===== config.mk =====
export PLATFORM = asap7
export DESIGN_NAME = puzzle_route_executor
export DESIGN_NICKNAME = d
export VERILOG_FILES = /design/src/rtl/puzzle_route_executor.sv
export SDC_FILE = /design/constraint.sdc
export NUM_CORES = 1
export LEC_CHECK = 0
export ABC_AREA = 1
export BUFFER_PORTS_ARGS = -buffer_cell BUFx2_ASAP7_75t_R
export CORE_MARGIN = 1.5
export CORE_UTILIZATION = 54
export CORNER = BC
export CTS_CLUSTER_DIAMETER = 10
export DETAILED_ROUTE_END_ITERATION = 16
export HOLD_SLACK_MARGIN = 10.0
export PLACE_DENSITY_LB_ADDON = 0.05
export SYNTH_ARGS = -nofsm -noshare
export SYNTH_HDL_FRONTEND = slang
export SYNTH_SLANG_ARGS = --single-unit

===== constraint.sdc =====
# times in ps, capacitances in fF
create_clock -name clk -period 240 [get_ports clk]
set_input_delay 24 -clock clk [delete_from_list [all_inputs] [get_ports clk]]
set_output_delay 24 -clock clk [all_outputs]
set_load 1 [all_outputs]

===== src/rtl/puzzle_route_executor.sv =====
// -----------------------------------------------------------------------------
// puzzle_route_executor
//
// Bus initiator that replays a stored move route against a 3x3 sliding-puzzle
// board held in a shared 256x8 memory. The initiator first scans the board for
// the blank (value 0). It then fetches route bytes one at a time. Each legal
// move swaps the blank with its neighbour in two write cycles. The final board
// is left in memory.
//
// Ports:
//   clk         clock
//   rst_n       synchronous active-low reset
//   start       begin execution (sampled only when not busy)
//   mem_addr    memory address
//   mem_wdata   memory write data
//   mem_we      memory write enable (write lands at clk edge)
//   mem_rdata   memory read data, combinational from mem_addr
//   busy        high while executing
//   done        high after successful completion, held until next start
//   error       high after abort, held until next start
//   err_code    0 none, 1 no blank, 2 bad code, 3 off-board move
//   moves_done  number of completed swaps
//   blank_pos   current blank index 0..8
// -----------------------------------------------------------------------------
module puzzle_route_executor #(
    parameter int BOARD_BASE = 0,
    parameter int ROUTE_BASE = 16,
    parameter int ROUTE_LEN  = 32
) (
    input  logic       clk,
    input  logic       rst_n,
    input  logic       start,
    output logic [7:0] mem_addr,
    output logic [7:0] mem_wdata,
    output logic       mem_we,
    input  logic [7:0] mem_rdata,
    output logic       busy,
    output logic       done,
    output logic       error,
    output logic [1:0] err_code,
    output logic [5:0] moves_done,
    output logic [3:0] blank_pos
);

    typedef enum logic [2:0] {
        S_IDLE,
        S_SCAN,
        S_FETCH,
        S_RD_NB,
        S_WR_BLANK,
        S_WR_NB,
        S_DONE,
        S_ERR
    } state_t;

    localparam logic [7:0] BOARD_A   = 8'(BOARD_BASE);
    localparam logic [7:0] ROUTE_A   = 8'(ROUTE_BASE);
    localparam logic [5:0] ROUTE_END = 6'(ROUTE_LEN);

    localparam logic [1:0] ERR_NO_BLANK = 2'd1;
    localparam logic [1:0] ERR_BAD_CODE = 2'd2;
    localparam logic [1:0] ERR_OFF_EDGE = 2'd3;

    state_t     r_state;
    state_t     w_next;
    logic [3:0] r_scan;
    logic [3:0] r_blank;
    logic [3:0] r_nb;
    logic [5:0] r_idx;
    logic [5:0] r_moves;
    logic [7:0] r_tile;
    logic       r_done;
    logic       r_error;
    logic [1:0] r_err_code;

    logic       w_route_end;
    logic [3:0] w_nb;
    logic       w_off_board;
    logic [1:0] w_err_code;
    logic       w_busy;

    assign w_route_end = (r_idx == ROUTE_END);

    // Neighbour of the blank for the route byte currently on mem_rdata.
    // Row and column edges are detected directly from the index. This keeps a
    // move off column 2 from wrapping onto column 0 of the next row.
    always_comb begin
        // NOTE: every always_comb output gets a default first, so no path can
        // leave a value unassigned and infer a latch.
        w_nb        = r_blank;
        w_off_board = 1'b0;
        case (mem_rdata)
            8'd1: begin
                w_off_board = (r_blank < 4'd3);
                w_nb        = r_blank - 4'd3;
            end
            8'd2: begin
                w_off_board = (r_blank > 4'd5);
                w_nb        = r_blank + 4'd3;
            end
            8'd3: begin
                w_off_board = (r_blank == 4'd0) || (r_blank == 4'd3) || (r_blank == 4'd6);
                w_nb        = r_blank - 4'd1;
            end
            8'd4: begin
                w_off_board = (r_blank == 4'd2) || (r_blank == 4'd5) || (r_blank == 4'd8);
                w_nb        = r_blank + 4'd1;
            end
            default: ;
        endcase
    end

    // Next state and bus outputs.
    always_comb begin
        w_next     = r_state;
        w_err_code = 2'd0;
        w_busy     = 1'b1;
        mem_addr   = 8'd0;
        mem_wdata  = 8'd0;
        mem_we     = 1'b0;
        case (r_state)
            S_IDLE, S_DONE, S_ERR: begin
                w_busy = 1'b0;
                if (start) w_next = S_SCAN;
            end
            S_SCAN: begin
                mem_addr = BOARD_A + {4'd0, r_scan};
                if (mem_rdata == 8'd0) begin
                    w_next = S_FETCH;
                end else if (r_scan == 4'd8) begin
                    w_next     = S_ERR;
                    w_err_code = ERR_NO_BLANK;
                end
            end
            S_FETCH: begin
                // A full route finishes without touching the byte past its end.
                if (w_route_end) begin
                    w_next = S_DONE;
                end else begin
                    mem_addr = ROUTE_A + {2'd0, r_idx};
                    if (mem_rdata == 8'd0) begin
                        w_next = S_DONE;
                    end else if (mem_rdata > 8'd4) begin
                        w_next     = S_ERR;
                        w_err_code = ERR_BAD_CODE;
                    end else if (w_off_board) begin
                        w_next     = S_ERR;
                        w_err_code = ERR_OFF_EDGE;
                    end else begin
                        w_next = S_RD_NB;
                    end
                end
            end
            S_RD_NB: begin
                mem_addr = BOARD_A + {4'd0, r_nb};
                w_next   = S_WR_BLANK;
            end
            S_WR_BLANK: begin
                mem_addr  = BOARD_A + {4'd0, r_blank};
                mem_wdata = r_tile;
                mem_we    = 1'b1;
                w_next    = S_WR_NB;
            end
            S_WR_NB: begin
                mem_addr  = BOARD_A + {4'd0, r_nb};
                mem_wdata = 8'd0;
                mem_we    = 1'b1;
                w_next    = S_FETCH;
            end
            default: w_next = S_IDLE;
        endcase
    end

    // State register and datapath.
    always_ff @(posedge clk) begin
        // NOTE: sequential state uses non-blocking assignments only. The reset
        // is sampled at the clock edge, so it is a plain branch here rather
        // than being listed in the sensitivity list.
        if (!rst_n) begin
            r_state    <= S_IDLE;
            r_scan     <= 4'd0;
            r_blank    <= 4'd0;
            r_nb       <= 4'd0;
            r_idx      <= 6'd0;
            r_moves    <= 6'd0;
            r_tile     <= 8'd0;
            r_done     <= 1'b0;
            r_error    <= 1'b0;
            r_err_code <= 2'd0;
        end else begin
            r_state <= w_next;
            case (r_state)
                S_IDLE, S_DONE, S_ERR: begin
                    if (start) begin
                        r_done     <= 1'b0;
                        r_error    <= 1'b0;
                        r_err_code <= 2'd0;
                        r_moves    <= 6'd0;
                        r_idx      <= 6'd0;
                        r_scan     <= 4'd0;
                    end
                end
                S_SCAN: begin
                    if (mem_rdata == 8'd0) r_blank <= r_scan;
                    else if (r_scan != 4'd8) r_scan <= r_scan + 4'd1;
                end
                S_FETCH:    r_nb   <= w_nb;
                S_RD_NB:    r_tile <= mem_rdata;
                S_WR_NB: begin
                    r_blank <= r_nb;
                    r_moves <= r_moves + 6'd1;
                    r_idx   <= r_idx + 6'd1;
                end
                default: ;
            endcase
            // done/error rise on the same edge that busy falls.
            if (w_busy && w_next == S_DONE) r_done <= 1'b1;
            if (w_busy && w_next == S_ERR) begin
                r_error    <= 1'b1;
                r_err_code <= w_err_code;
            end
        end
    end

    assign busy       = w_busy;
    assign done       = r_done;
    assign error      = r_error;
    assign err_code   = r_err_code;
    assign moves_done = r_moves;
    assign blank_pos  = r_blank;

endmodule


===== asap7_excerpts/config.mk =====
# Some lines of asap7/config.mk
# A value set with ?= is a default, which the design's own settings replace.
export DONT_USE_CELLS          = *x1p*_ASAP7* *xp*_ASAP7*
export DONT_USE_CELLS          += SDF* ICG*
export MIN_ROUTING_LAYER       ?= M2
export MIN_CLK_ROUTING_LAYER   ?= M4
export MAX_ROUTING_LAYER       ?= M7

===== asap7_excerpts/tech.lef =====
# Some lines of asap7/lef/asap7_tech_1x_201209.lef
LAYER M2
  TYPE ROUTING ;
  DIRECTION HORIZONTAL ;
  WIDTH 0.018 ;
  PITCH 0.045 0.036 ;
END M2
LAYER M3
  TYPE ROUTING ;
  DIRECTION VERTICAL ;
  PITCH 0.036 ;
  WIDTH 0.018 ;
END M3
LAYER M4
  TYPE ROUTING ;
  DIRECTION HORIZONTAL ;
  PITCH 0.048 ;
  WIDTH 0.024 ;
END M4
LAYER M5
  TYPE ROUTING ;
  DIRECTION VERTICAL ;
  PITCH 0.048 ;
  WIDTH 0.024 ;
END M5
LAYER M6
  TYPE ROUTING ;
  DIRECTION HORIZONTAL ;
  PITCH 0.064 ;
  WIDTH 0.032 ;
END M6
LAYER M7
  TYPE ROUTING ;
  DIRECTION VERTICAL ;
  PITCH 0.064 ;
  WIDTH 0.032 ;
  TYPE ROUTING ;
  DIRECTION VERTICAL ;
END M7
# Some lines of asap7/lef/asap7sc7p5t_28_R_1x_220121a.lef
SITE asap7sc7p5t
  CLASS CORE ;
  SIZE 0.054 BY 0.270 ;
END asap7sc7p5t

===== asap7_excerpts/setRC.tcl =====
# Some lines of asap7/setRC.tcl
# kohm/um and fF/um, for estimates until the routed wires are extracted.
set_layer_rc -layer M2 -resistance 4.62311E-02 -capacitance 1.84542E-01
set_layer_rc -layer M3 -resistance 3.63251E-02 -capacitance 1.53955E-01
set_layer_rc -layer M4 -resistance 2.03083E-02 -capacitance 1.89434E-01
set_layer_rc -layer M5 -resistance 1.93005E-02 -capacitance 1.71593E-01
set_layer_rc -layer M6 -resistance 1.18619E-02 -capacitance 1.76146E-01
set_layer_rc -layer M7 -resistance 1.25311E-02 -capacitance 1.47030E-01
set_wire_rc -signal -resistance 3.23151E-02 -capacitance 1.73323E-01
set_wire_rc -clock -resistance 5.13971E-02 -capacitance 1.44549E-01

===== asap7_excerpts/cells.lib =====
/* Excerpt of the cell library that the flow read, with its values unchanged. It holds, for a
   selection of cell families, the type with the most total area after synthesis of run 1. It also
   covers part of the worst setup path after layout of run 1. Some of that path's arcs have their
   delay table, in full. Of an arc's conditions, only those that set its delay on the path are kept.
   Units and nominal conditions, the same in each file, are given once. Everything else is left out.
   */
/* asap7/lib/NLDM/asap7sc7p5t_AO_RVT_FF_nldm_211120.lib.gz */
library (asap7sc7p5t_AO_RVT_FF_nldm_211120) {
  delay_model : table_lookup;
  capacitive_load_unit (1,ff);
  leakage_power_unit : "1pW";
  time_unit : "1ps";
  voltage_unit : "1V";
  nom_temperature : 0;
  nom_voltage : 0.77;
  operating_conditions (PVT_0P77V_0C) {
    process : 1;
    temperature : 0;
    voltage : 0.77;
  }
  lu_table_template (delay_template_7x7_x1) {
    variable_1 : input_net_transition;
    variable_2 : total_output_net_capacitance;
  }
  cell (AO32x1_ASAP7_75t_R) {
    area : 0.11664;
    pin (Y) {
      direction : output;
      function : "(A1 * A2 * A3) + (B1 * B2)";
      max_capacitance : 46.08;
      timing () {
        related_pin : "B2";
        timing_sense : positive_unate;
        timing_type : combinational;
        when : "(A1 * A2 * !A3 * B1)";
        cell_fall (delay_template_7x7_x1) {
          index_1 ("5, 10, 20, 40, 80, 160, 320");
          index_2 ("0.72, 1.44, 2.88, 5.76, 11.52, 23.04, 46.08");
          values ( \
            "20.9491, 23.4262, 27.5459, 34.786, 48.3803, 75.12, 128.402", \
            "22.3644, 24.8512, 28.9608, 36.2063, 49.8099, 76.5502, 129.833", \
            "25.5046, 27.9711, 32.1009, 39.3443, 52.9414, 79.6802, 132.964", \
            "31.3721, 33.835, 38.1096, 45.3074, 59.019, 85.7427, 139.036", \
            "39.7385, 42.3619, 46.6577, 54.0337, 67.7743, 94.5449, 147.815", \
            "51.5792, 54.4751, 58.9684, 66.4794, 79.9093, 106.959, 160.443", \
            "68.613, 71.9, 76.836, 84.6859, 98.4374, 125.059, 178.413" \
          );
        }
      }
    }
    pin (A1) {
      direction : input;
      capacitance : 0.555933;
    }
    pin (A2) {
      direction : input;
      capacitance : 0.469737;
    }
    pin (A3) {
      direction : input;
      capacitance : 0.517448;
    }
    pin (B1) {
      direction : input;
      capacitance : 0.485909;
    }
    pin (B2) {
      direction : input;
      capacitance : 0.443089;
    }
  }
}
/* asap7/lib/NLDM/asap7sc7p5t_INVBUF_RVT_FF_nldm_220122.lib.gz */
library (asap7sc7p5t_INVBUF_RVT_FF_nldm_211120) {
  lu_table_template (delay_template_7x7_x1) {
    variable_1 : input_net_transition;
    variable_2 : total_output_net_capacitance;
  }
  cell (BUFx3_ASAP7_75t_R) {
    area : 0.08748;
    pin (Y) {
      direction : output;
      function : "A";
      max_capacitance : 92.16;
      timing () {
        related_pin : "A";
        timing_sense : positive_unate;
        timing_type : combinational;
        cell_fall (delay_template_7x7_x1) {
          index_1 ("5, 10, 20, 40, 80, 160, 320");
          index_2 ("1.44, 2.88, 5.76, 11.52, 23.04, 46.08, 92.16");
          values ( \
            "12.1753, 13.7857, 16.5021, 21.2998, 30.376, 48.2728, 83.9723", \
            "13.7892, 15.4008, 18.1104, 22.91, 31.9999, 49.9048, 85.5989", \
            "16.8735, 18.4813, 21.196, 26.0084, 35.091, 52.977, 88.6855", \
            "21.4569, 23.1935, 26.0286, 30.9357, 40.0614, 57.9568, 93.6266", \
            "27.9178, 29.7985, 32.795, 37.8172, 47.0131, 64.9496, 100.498", \
            "36.7644, 38.8452, 42.1467, 47.4446, 56.6964, 74.5096, 110.114", \
            "49.6091, 51.953, 55.6697, 61.3955, 71.0156, 88.8578, 124.479" \
          );
        }
      }
    }
    pin (A) {
      direction : input;
      capacitance : 0.693513;
    }
  }
  cell (INVx1_ASAP7_75t_R) {
    area : 0.04374;
    leakage_power () {
      value : 32.6162;
    }
    pin (Y) {
      direction : output;
      function : "!A";
      max_capacitance : 46.08;
    }
    pin (A) {
      direction : input;
      capacitance : 0.683716;
    }
  }
  cell (INVx4_ASAP7_75t_R) {
    area : 0.08748;
    pin (Y) {
      direction : output;
      function : "!A";
      max_capacitance : 184.32;
      timing () {
        related_pin : "A";
        timing_sense : negative_unate;
        timing_type : combinational;
        cell_fall (delay_template_7x7_x1) {
          index_1 ("5, 10, 20, 40, 80, 160, 320");
          index_2 ("2.88, 5.76, 11.52, 23.04, 46.08, 92.16, 184.32");
          values ( \
            "4.56909, 6.31053, 9.6692, 16.4272, 29.8841, 56.7932, 110.66", \
            "5.67323, 7.83062, 11.2904, 18.0819, 31.5197, 58.4424, 112.362", \
            "7.1301, 9.94438, 14.2799, 21.2275, 34.5798, 61.6014, 115.509", \
            "8.92144, 12.7233, 18.5092, 27.2137, 41.056, 68.0348, 121.801", \
            "11.0377, 16.0549, 23.7121, 35.4565, 53.0595, 80.7491, 134.192", \
            "13.2269, 19.9638, 30.1492, 45.7458, 69.2429, 104.854, 160.627", \
            "14.8096, 23.8453, 37.647, 58.6585, 90.0325, 136.844, 208.009" \
          );
        }
      }
    }
    pin (A) {
      direction : input;
      capacitance : 2.5933;
    }
  }
}
/* asap7/lib/NLDM/asap7sc7p5t_SIMPLE_RVT_FF_nldm_211120.lib.gz */
library (asap7sc7p5t_SIMPLE_RVT_FF_nldm_250407) {
  cell (NAND2x1_ASAP7_75t_R) {
    area : 0.08748;
    cell_leakage_power : 73.0228;
    leakage_power () {
      value : 73.0228;
    }
    pin (Y) {
      direction : output;
      function : "(!A) + (!B)";
      max_capacitance : 46.08;
    }
    pin (A) {
      direction : input;
      capacitance : 1.07898;
    }
    pin (B) {
      direction : input;
      capacitance : 1.08055;
    }
  }
  cell (NOR2x1_ASAP7_75t_R) {
    area : 0.08748;
    cell_leakage_power : 45.8729;
    leakage_power () {
      value : 45.8729;
    }
    pin (Y) {
      direction : output;
      function : "(!A * !B)";
      max_capacitance : 46.08;
    }
    pin (A) {
      direction : input;
      capacitance : 1.08944;
    }
    pin (B) {
      direction : input;
      capacitance : 1.10419;
    }
  }
}
/* asap7/lib/NLDM/asap7sc7p5t_SEQ_RVT_FF_nldm_220123.lib */
library (asap7sc7p5t_SEQ_RVT_FF_nldm_220123) {
  cell (DFFHQNx1_ASAP7_75t_R) {
    area : 0.2916;
    leakage_power () {
      value : 150.698;
    }
    pin (QN) {
      direction : output;
      function : "IQN";
      max_capacitance : 46.08;
    }
    pin (CLK) {
      direction : input;
      capacitance : 0.52201;
    }
    pin (D) {
      direction : input;
      capacitance : 0.62135;
    }
    ff (IQN,IQNN) {
      clocked_on : "CLK";
      next_state : "!D";
    }
  }
}

==> The excerpt's cells in the synthesized netlist of run 1 <==
{ "synth_cell_usage": {"columns": ["cell", "n", "total_area_um2"], "rows": [
  ["DFFHQNx1", 39, 11.372],
  ["NOR2x1", 35, 3.062],
  ["NAND2x1", 34, 2.974],
  ["INVx1", 48, 2.100],
  ["AO32x1", 8, 0.933],
  ["INVx4", 2, 0.175],
  ["BUFx3", 1, 0.087],
  ["other types (30)", 166, 18.167],
  ["total", 333, 38.870]
]} }

==> Cell delays on the worst setup path of the routed design of run 1 <==
Extracted parasitics: loads include the wires, and delays are computed at the effective capacitance, not at the whole load.
{ "layout_path_start": {"kind": "reg-to-output", "launch_clk_at_ps": 40.7} }
{ "layout_arcs": {"columns": ["cell", "arc", "edge_in_out", "input_wire_delay_ps", "in_slew_ps", "load_fF", "arc_delay_ps"], "rows": [
  ["DFFHQNx2", "CLK -> QN", "rise -> rise", 0.0, 30.3, 4.55, 52.8],
  ["INVx4", "A -> Y", "rise -> fall", 0.3, 26.2, 4.53, 9.3],
  ["NAND2x2", "A -> Y", "fall -> rise", 0.4, 12.4, 4.77, 14.5],
  ["NOR2x1", "B -> Y", "rise -> fall", 0.8, 21.1, 1.68, 12.2],
  ["BUFx3", "A -> Y", "fall -> fall", 0.1, 14.0, 2.79, 16.5],
  ["AO32x1", "B2 -> Y", "fall -> fall", 0.2, 8.2, 1.07, 23.0],
  ["AO221x1", "C -> Y", "fall -> fall", 0.2, 10.5, 0.74, 22.3],
  ["BUFx2", "A -> Y", "fall -> fall", 0.1, 9.2, 1.17, 14.3]
]} }
{ "layout_path_end": {"t_arrival_ps": 207.6, "required_time_ps": 216.0, "setup_slack_ps": 8.4} }

==> key figures, run 1 <==
Clocking
  • CTS Buf Count: 5
  • H-tree depth: 2
  • Clock Tree Root: BUFx2
  • CTS sink count: 39
  • Max Root-Sink Buffers: 2
  • CTS clk-pin slew, worst paths: 32 ps
  • CTS tree: built
  • Skew-Pair Late Insertion Delay: about 41 ps

Worst setup path
  • CP cell instances: INVx4, NAND2x2, NOR2x1, BUFx3, AO32x1, AO221x1, BUFx2
  • Crit-path max FO: 5
  • Startpoint Class: flop
  • CP peak stage delay: 53 ps
  • Reg2Reg Setup Slack: 15 ps
  • CP max stage cell: DFFHQNx2
  • Reg2Reg Depth: 8
  • R2r endpoint: err_code[1]
  • Buf+Inv Stages, Crit Path: 3
  • CP top delay family: flip-flops
  • CP Capture Type: output port
  • Crit Path Class: reg -> out
  • Reg2Reg Launch Point: r_state[2]
  • Arr. time, crit path: 208 ps
  • Critical Path RT: 216 ps

Route
  • Final wirelength: approximately 750 µm
  • DRT iter0 DRCs: 58
  • TritonRoute pass-1 iters: 4
  • Routed Antenna Nets: 0
  • Routed M4 length: roughly 57 µm
  • DR DRC count: 0
  • Length of routed M3 wiring: between 300 and 400 µm
  • M2 wire length: 316 µm
  • Routed vias: slightly below 3000
  • DR WL/cell: about 1.7 µm
  • DR vias/cell: 6.36

Synthesis
  • Mapped Nets: about 350
  • Ys async rst share: 0
  • Synth Area per Inst: 0.117 µm²
  • Register area share after synthesis: 0.293
  • Mapped Area: a little under 40 µm²
  • Main synth FF type: DFFHQNx1
  • Yosys cell types: 37
  • Synth warnings: 1
  • Cells after Synth: ~330
  • Synthesis-stage register bit count: 39

Timing
  • Skew final: about 3.4 ps
  • Endpoints failing setup: 0
  • RSZ-0062 raised after global routing: no
  • Slew HR: 0.751
  • Final count of pins violating max slew: 0
  • Setup_tns: 0 ps
  • Fmax: between 4000 and 5000 MHz
  • Period utilization: 0.965
  • Final setup margin: roughly 8.4 ps
  • Final hold vios: 0
  • Slew at the pin closest to its max-slew limit: 79.8 ps
  • Fin crit period: between 200 and 250 ps

Global routing
  • Largest net degree at the start of global routing: 18
  • First-pass GRT wire length: ~1.2 mm
  • Gr usage total: 0.0709
  • Aggregate global routing overflow: 0
  • Number of global-route vias before repair: between 2000 and 3000

Final layout
  • Diodes inserted: 0
  • Final #Nets: 405
  • Syn-to-layout area delta: 16.6%
  • Fraction of layout cells with a size suffix above 1: 0.419

Die
  • Die Area: ~130 µm²
  • CORE AREA: between 60 and 70 µm²
  • I/O pin count: 43
  • Starting Density: 0.570
  • Row Count: 30
  • Die width: between 10 and 15 µm
  • Die height: around 11 µm

Worst hold path
  • Hold EP: r_tile[2]
  • HP Class: in -> reg
  • Hold path depth: 4
  • Worst hold start: mem_rdata[2]

Placement
  • Routability cong.: ~0.59
  • Final HPWL DP: ~600 µm
  • Pre-CTS setup slack: 28.1 ps
  • Port Buffers: 41

Power and ir drop
  • Peak VDD IR: roughly 3 mV
  • Leak: around 30 nW
  • Power Dens Cells: about 11000 mW/mm²

Status
  • Status: complete, no violations

Flow run
  • Max cap viols: 0
-- routing by layer --
layer / up-vias / track usage / part of all wire
M1: 1189 / - / -
M2: 1523 / 0.168 / 0.42
M3: 142 / 0.135 / 0.47
M4: 32 / 0.0194 / 0.076
M5: 0 / 0.0213 / 0.035
M6: 0 / 0 / 0
M7: - / 0 / 0
-- kinds of logic (layout without fill, tap and decap cells) --
logic type,Yosys count,after routing,synth area share
AO/OA/AOI/OAI,88,88,0.251
flip-flops,39,39,0.293
adder cells (fa/ha/maj),1,1,0.00525
buffers and inverters,73,134,0.103
AND/OR/NAND/NOR,124,124,0.317
other,1,1,0.00113
XOR/XNOR,7,7,0.0296
-- worst max-delay path by stage --
| stage | start | end | slack [ps] | cells after the start |
|---|---|---|---|---|
| after floorplan | r_state[0] | err_code[0] | 36 | 11 |
| after global placement | blank_pos[1] | r_nb[2] | 30 | 6 |
| after detailed placement | r_state[2] | r_scan[3] | 28 | 8 |
| after CTS | r_state[1] | mem_addr[2] | 4 | 7 |
| after global routing | r_state[1] | mem_addr[2] | 1 | 7 |
| final | r_state[1] | mem_addr[1] | 8 | 7 |
-- layout by cell type, fill, tap and decap left out, types with 3 or more instances in the layout --
cell type,count
DFFHQNx1,37
INVx2,11
AO32x1,8
AND3x1,12
INVx1,47
AO21x1,17
OA21x2,20
AND2x2,18
NOR2x1,34
OA211x2,13
BUFx2,54
NAND2x2,10
NAND2x1,33
OAI21x1,7
NAND3x1,3
XOR2x2,4
BUFx3,16
AO221x1,4
NOR2x2,7
AOI21x1,15
-- metrics by stage --
| step | hold WS, ps | power [W] | cells | util | area, µm² |
|---|---|---|---|---|---|
| finish | 11.8 | 0.000498 | 454 | 0.664 | 45.3 |
| CTS | 11.7 | 0.000500 | 451 | 0.660 | 45.0 |
| global route | 11.6 | 0.000511 | 454 | 0.664 | 45.3 |
| floorplan | 35.0 | 0.000354 | 333 | - | 38.9 |
| global placement | 35.9 | 0.000369 | 432 | 0.636 | 43.4 |
| detailed placement | 36.0 | 0.000369 | 432 | 0.636 | 43.4 |
-- registers in the layout, summed over array words and instances (netlist names) --
name and count:
r_state 3, r_nb 4, r_idx 6, blank_pos 4, moves_done 6, error 1
r_scan 4, r_tile 8, done 1, err_code 2
-- cell type report --
type / count / area (µm²)
Fill cell: 402 / 22.9
Tie cell: 1 / 0.0437
Inverter: 61 / 2.95
Timing Repair Buffer: 65 / 4.97
Clock buffer: 5 / 0.365
Sequential cell: 39 / 11.4
Clock inverter: 3 / 0.292
Multi-Input combinational cell: 220 / 23.6
Tap cell: 60 / 1.75
-- power breakdown --
| group | switching (W) | total, W | internal (W) | leakage, nW |
|---|---|---|---|---|
| registers | 0.00000827 | 0.000258 | 0.000250 | 6.51 |
| clock network | 0.0000969 | 0.000136 | 0.0000390 | 0.446 |
| logic | 0.0000581 | 0.000104 | 0.0000459 | 23.7 |
-- Yosys cell counts (all sizes together), types with 8 or more instances --
cell	number	area share
DFFHQN	39	0.29
OA211	13	0.039
AND3	13	0.030
INV	61	0.075
AO32	8	0.024
NAND2	43	0.11
AO21	17	0.038
OA21	20	0.053
NOR2	41	0.10
BUF	12	0.028
AND2	18	0.041
AOI21	15	0.045
-- timing repair --
action,4_1_cts,5_1_grt
endpoints found under the hold margin,8,0
endpoints found under the setup margin,4,4
hold buffers,8,0
pin swaps,1,2
setup buffers,3,3
gates resized for setup,4,1
cloned,0,0
-- worst min-delay path: stages --
cell	delay, ps
BUFx2	12
INVx1	10
AO21x1	15
AOI21x1	6
Note: power is estimated with default switching activity, not from simulation.
==> run 2, diff against run 1 <==
Settings changed: RECOVER_POWER set to 25.
==> key figures, run 2 (same netlist as run 1, synthesis figures left out) <==
Final layout
  • Syn-to-layout area delta: 16.6%
  • Layout filler cell count: ~400
  • Multi-input gate area: 23.6 µm²
  • Diodes inserted: 0
  • Final Instance Count excl. Fillers: about 450
  • Fraction of layout cells with a size suffix above 1: 0.419
  • Most frequent cells in the layout: BUFx2 (55), INVx1 (47), DFFHQNx1 (37), NOR2x1 (34), NAND2x1 (33)
  • Final #Nets: 405
  • Biggest register: r_tile
  • FF+latch area: between 10 and 15 µm²
  • Max FFs per register: 8
  • Commonest non-fill, non-tap cell in the layout: BUFx2

Global routing
  • Aggregate global routing overflow: 0
  • Number of global-route vias before repair: 2673
  • Gr usage total: 0.0709
  • First-pass GRT wire length: roughly 1.2 mm
  • Largest net degree at the start of global routing: 18

Worst setup path
  • Critical Path RT: approximately 220 ps
  • CP max stage cell: DFFHQNx2
  • CP cell instances: INVx4, NAND2x2, NOR2x1, BUFx3, AO32x1, AO221x1, BUFx2
  • CP Capture Type: output port
  • Crit Path Class: reg -> out
  • Crit-path max FO: 5
  • Arr. time, crit path: ~210 ps
  • CP top delay family: flip-flops
  • CP peak stage delay: approximately 53 ps
  • Buf+Inv Stages, Crit Path: 3
  • Startpoint Class: flop

Power and ir drop
  • Power Dens Cells: around 11000 mW/mm²
  • Peak VDD IR: approximately 3.1 mV
  • Clock power share: 0.273
  • Sw Ratio: 0.328
  • Sequential Power Share: 0.518
  • Int Pwr: ~0.00033 W
  • Comb pwr share: 0.209
  • Leak: 30.6 nW
  • Sw power: 0.000163 W

Route
  • DR WL/cell: 1.66 µm
  • Final wirelength: about 750 µm
  • DR DRC count: 0
  • TritonRoute pass-1 iters: 4
  • DRT iter0 DRCs: a little under 60
  • Routed Antenna Nets: 0
  • M2 wire length: 316 µm
  • Routed M4 length: roughly 57 µm
  • DR vias/cell: about 6.4
  • Routed vias: roughly 2900
  • Length of routed M3 wiring: ~350 µm

Worst hold path
  • HP Class: in -> reg

Placement
  • Pre-CTS setup slack: between 20 and 30 ps
  • Placed Cells: 432
  • Final HPWL DP: about 600 µm
  • Routability cong.: ~0.6
  • Port Buffers: 41

Clocking
  • CTS sink count: 39
  • Clock Tree Root: BUFx2
  • H-tree depth: 2
  • Max Root-Sink Buffers: 2
  • Skew-Pair Late Insertion Delay: approximately 41 ps
  • CTS clk-pin slew, worst paths: approximately 32 ps
  • CTS tree: built
  • CTS Buf Count: 5

Timing
  • Final setup margin: around 8.4 ps
  • Period utilization: 0.965
  • RSZ-0062 raised after global routing: no
  • Slew at the pin closest to its max-slew limit: around 80 ps
  • Fmax: ~4300 MHz
  • Final count of pins violating max slew: 0
  • Skew final: between 3 and 4 ps
  • Endpoints failing setup: 0
  • Slew HR: 0.751
  • Final hold vios: 0
  • Fin crit period: ~230 ps
  • Setup_tns: 0 ps

Flow run
  • Max cap viols: 0

Die
  • Die width: 11.5 µm
  • Row Count: 30
  • CORE AREA: 68.2 µm²
  • I/O pin count: 43
  • Starting Density: 0.570
  • Die Area: 132 µm²
  • Die height: approximately 11 µm

Status
  • Status: complete, no violations
==> run 2: worst min-delay path: stages <==
cell and delay [ps]:
BUFx2 12, INVx1 10, AO21x1 15, AOI21x1 6
==> run 2: through the flow <==
stage / total power, W / instance area (µm²) / hold WS [ps] / util
6_report: 0.000498 / 45.3 / 11.8 / 0.664
5_1_grt: 0.000511 / 45.3 / 11.6 / 0.664
4_1_cts: 0.000500 / 45.0 / 11.7 / 0.660
3_5_place_dp: 0.000369 / 43.4 / 36.0 / 0.636
3_3_place_gp: 0.000369 / 43.4 / 35.9 / 0.636
2_1_floorplan: 0.000354 / 38.9 / 35.0 / -
==> run 2: final timing paths <==
| check | cells past startpoint | end | slack (ps) | start |
|---|---|---|---|---|
| setup / recovery | 7 | mem_addr[1] | 8 | r_state[1] |
| hold / removal | 4 | r_tile[2] | 12 | mem_rdata[2] |
| setup reg to reg | 8 | err_code[1] | 15 | r_state[2] |
| hold reg to reg | 1 | done | 37 | done |
==> run 2: power groups by stage <==
| stage | Sequential, W | Combinational (W) | Clock (W) |
|---|---|---|---|
| floorplan | 0.000266 | 0.0000880 | 0 |
| global placement | 0.000268 | 0.000101 | 0 |
| detailed placement | 0.000268 | 0.000101 | 0 |
| CTS | 0.000258 | 0.000104 | 0.000138 |
| global route | 0.000259 | 0.000109 | 0.000143 |
| finish | 0.000258 | 0.000104 | 0.000136 |
==> run 2: layer usage <==
metal  GRT usage  vias up  share of wire
M1             -     1189              -
M2         0.168     1523           0.42
M3         0.135      142           0.47
M4        0.0194       32          0.076
M5        0.0213        0          0.035
M6             0        0              0
M7             0        -              0
==> run 2: area by class of cell <==
cell class                      count  area share
Clock inverter                      3     0.00644
Tap cell                           60      0.0386
Tie cell                            1    0.000965
Clock buffer                        5     0.00804
Sequential cell                    39       0.252
Multi-Input combinational cell    220       0.520
Inverter                           61      0.0650
Timing Repair Buffer               65       0.109
==> run 2: what timing repair did <==
item / 4_1_cts / 5_1_grt
pin swaps: 1 / 2
endpoints found under the hold margin: 8 / 0
endpoints found under the setup margin: 4 / 4
hold buffers: 8 / 0
resized for setup: 4 / 1
setup buffers: 3 / 3
==> run 3, diff against run 2 <==
Clock period 240 ps to 290 ps, I/O delays scaled along.
==> key figures, run 3 (same netlist as run 1, synthesis figures left out) <==
Final layout
  • Layout filler cell count: between 400 and 500
  • FF+latch area: 11.4 µm²
  • Core Util, Final: 0.640
  • Diodes inserted: 0
  • Biggest register: r_tile
  • Final Instance Count excl. Fillers: 437
  • Most frequent cells in the layout: BUFx2 (51), INVx1 (48), DFFHQNx1 (38), NAND2x1 (35), NOR2x1 (35)
  • Final #Nets: about 390
  • Fraction of layout cells with a size suffix above 1: 0.379
  • Syn-to-layout area delta: 12.4%
  • Multi-input gate area: about 23 µm²
  • Max FFs per register: 8
  • Commonest non-fill, non-tap cell in the layout: BUFx2
  • Cell area after layout: between 40 and 50 µm²

Worst setup path
  • CP Capture Type: output port
  • CP top delay family: simple AND/OR/NAND/NOR gates
  • Startpoint Class: flop
  • R2r endpoint: err_code[1]
  • Reg2Reg Setup Slack: about 55 ps
  • CP cell instances: INVx4, NAND2x1, NOR2x1, INVx2, NAND2x1, AO221x1, BUFx2
  • Crit-path most repeated cell: NAND2x1
  • Arr. time, crit path: 247 ps
  • CP max stage cell: DFFHQNx2
  • Worst setup path startpoint: r_state[0]
  • Buf+Inv Stages, Crit Path: 3
  • Crit Path Class: reg -> out
  • CP peak stage delay: 61 ps
  • Critical Path RT: ~260 ps
  • Crit-path max FO: 11
  • Reg2Reg Launch Point: blank_pos[3]
  • Reg2Reg Depth: 11

Route
  • Routed vias: 2805
  • M2 wire length: between 300 and 400 µm
  • TritonRoute pass-1 iters: 3
  • DRT iter0 DRCs: slightly above 100
  • Final wirelength: ~740 µm
  • Routed Antenna Nets: 0
  • DR vias/cell: ~6.4
  • Routed M4 length: about 69 µm
  • DR WL/cell: 1.69 µm
  • Length of routed M3 wiring: approximately 340 µm
  • DR DRC count: 0

Worst hold path
  • Worst hold start: mem_rdata[3]
  • Hold EP: r_tile[3]
  • Hold path depth: 4
  • HP Class: in -> reg

Power and ir drop
  • Power Dens Cells: ~9300 mW/mm²
  • Peak VDD IR: approximately 2.5 mV
  • Leak: ~29 nW

Flow run
  • Max cap viols: 0

Timing
  • Setup_tns: 0 ps
  • Fin crit period: around 280 ps
  • Final hold vios: 0
  • Fin Hold WS: 13.1 ps
  • Slew HR: 0.748
  • Period utilization: 0.952
  • Slew at the pin closest to its max-slew limit: just over 80 ps
  • Skew final: 3.52 ps
  • Final count of pins violating max slew: 0
  • RSZ-0062 raised after global routing: no
  • Endpoints failing setup: 0
  • Fmax: 3620 MHz

Global routing
  • Aggregate global routing overflow: 0
  • Gr usage total: 0.0687
  • First-pass GRT wire length: ~1.2 mm
  • Largest net degree at the start of global routing: 29
  • Number of global-route vias before repair: between 2000 and 3000

Clocking
  • Clock Tree Root: BUFx2
  • Max Root-Sink Buffers: 2
  • Skew-Pair Late Insertion Delay: around 40 ps
  • CTS clk-pin slew, worst paths: 29 ps
  • Setup bufs post-CTS: 0
  • CTS sink count: 39
  • CTS Buf Count: 5
  • H-tree depth: 2
  • CTS tree: built

Die
  • Starting Density: 0.570
  • Die height: 11.5 µm
  • Row Count: 30
  • CORE AREA: around 68 µm²
  • Die Area: ~130 µm²
  • Die width: between 10 and 15 µm
  • I/O pin count: 43

Placement
  • Placed Cells: roughly 430
  • Routability cong.: ~0.53
  • Port Buffers: approximately 40
  • Dpl cell area: between 40 and 50 µm²
  • Final HPWL DP: ~580 µm

Status
  • Status: complete, no violations
## run 3: cell types whose count changed in the layout (fill, tap and decap cells not counted), sizes merged
cell / change
BUF: -16
INV: -1
## run 3: power breakdown
part	switching, W	internal (W)
registers	0.00000753	0.000207
clock network	0.0000746	0.0000372
logic	0.0000464	0.0000350
total	0.000129	0.000279
## run 3: per-stage QoR
stage,total power [W],setup WS (ps)
6_report,0.000408,13.9
5_1_grt,0.000420,5.22
4_1_cts,0.000411,13.2
3_5_place_dp,0.000303,43.1
3_3_place_gp,0.000303,46.0
2_1_floorplan,0.000293,86.3
## run 3: cell type report
type | instances | share of cell area
Timing Repair Buffer | 48 | 0.0808
Clock inverter | 2 | 0.00434
Tap cell | 60 | 0.0401
Clock buffer | 6 | 0.0110
Tie cell | 1 | 0.00100
Multi-Input combinational cell | 220 | 0.535
Sequential cell | 39 | 0.261
Inverter | 61 | 0.0668
## run 3: timing repair
| action | 4_1_cts | 5_1_grt |
|---|---|---|
| hold buffers | 4 | 0 |
| endpoints found under the setup margin | 4 | 0 |
| gates resized for setup | 2 | 0 |
| hold endpoints to repair | 4 | 0 |
## run 3: per-layer routing
metal  share of wire  global-route usage  vias to the layer above
M6                 0                   0                        0
M3              0.46               0.131                      146
M5             0.030              0.0197                        0
M2              0.41               0.160                     1474
M4             0.093              0.0230                       30
M7                 0                   0                        -
M1                 -                   -                     1155
## run 3: worst max path at each step
stage                             end  depth (start not counted)
final                     mem_addr[3]                          7
after floorplan           err_code[0]                         11
after global routing      mem_addr[3]                          7
after CTS                 mem_addr[3]                          7
after detailed placement  mem_addr[3]                          7
after global placement    mem_addr[3]                          7
## run 3: tightest hold or removal path, delay by kind of cell
family,cells,cell delay (ps)
compound gates,2,20
buf+inv,2,18
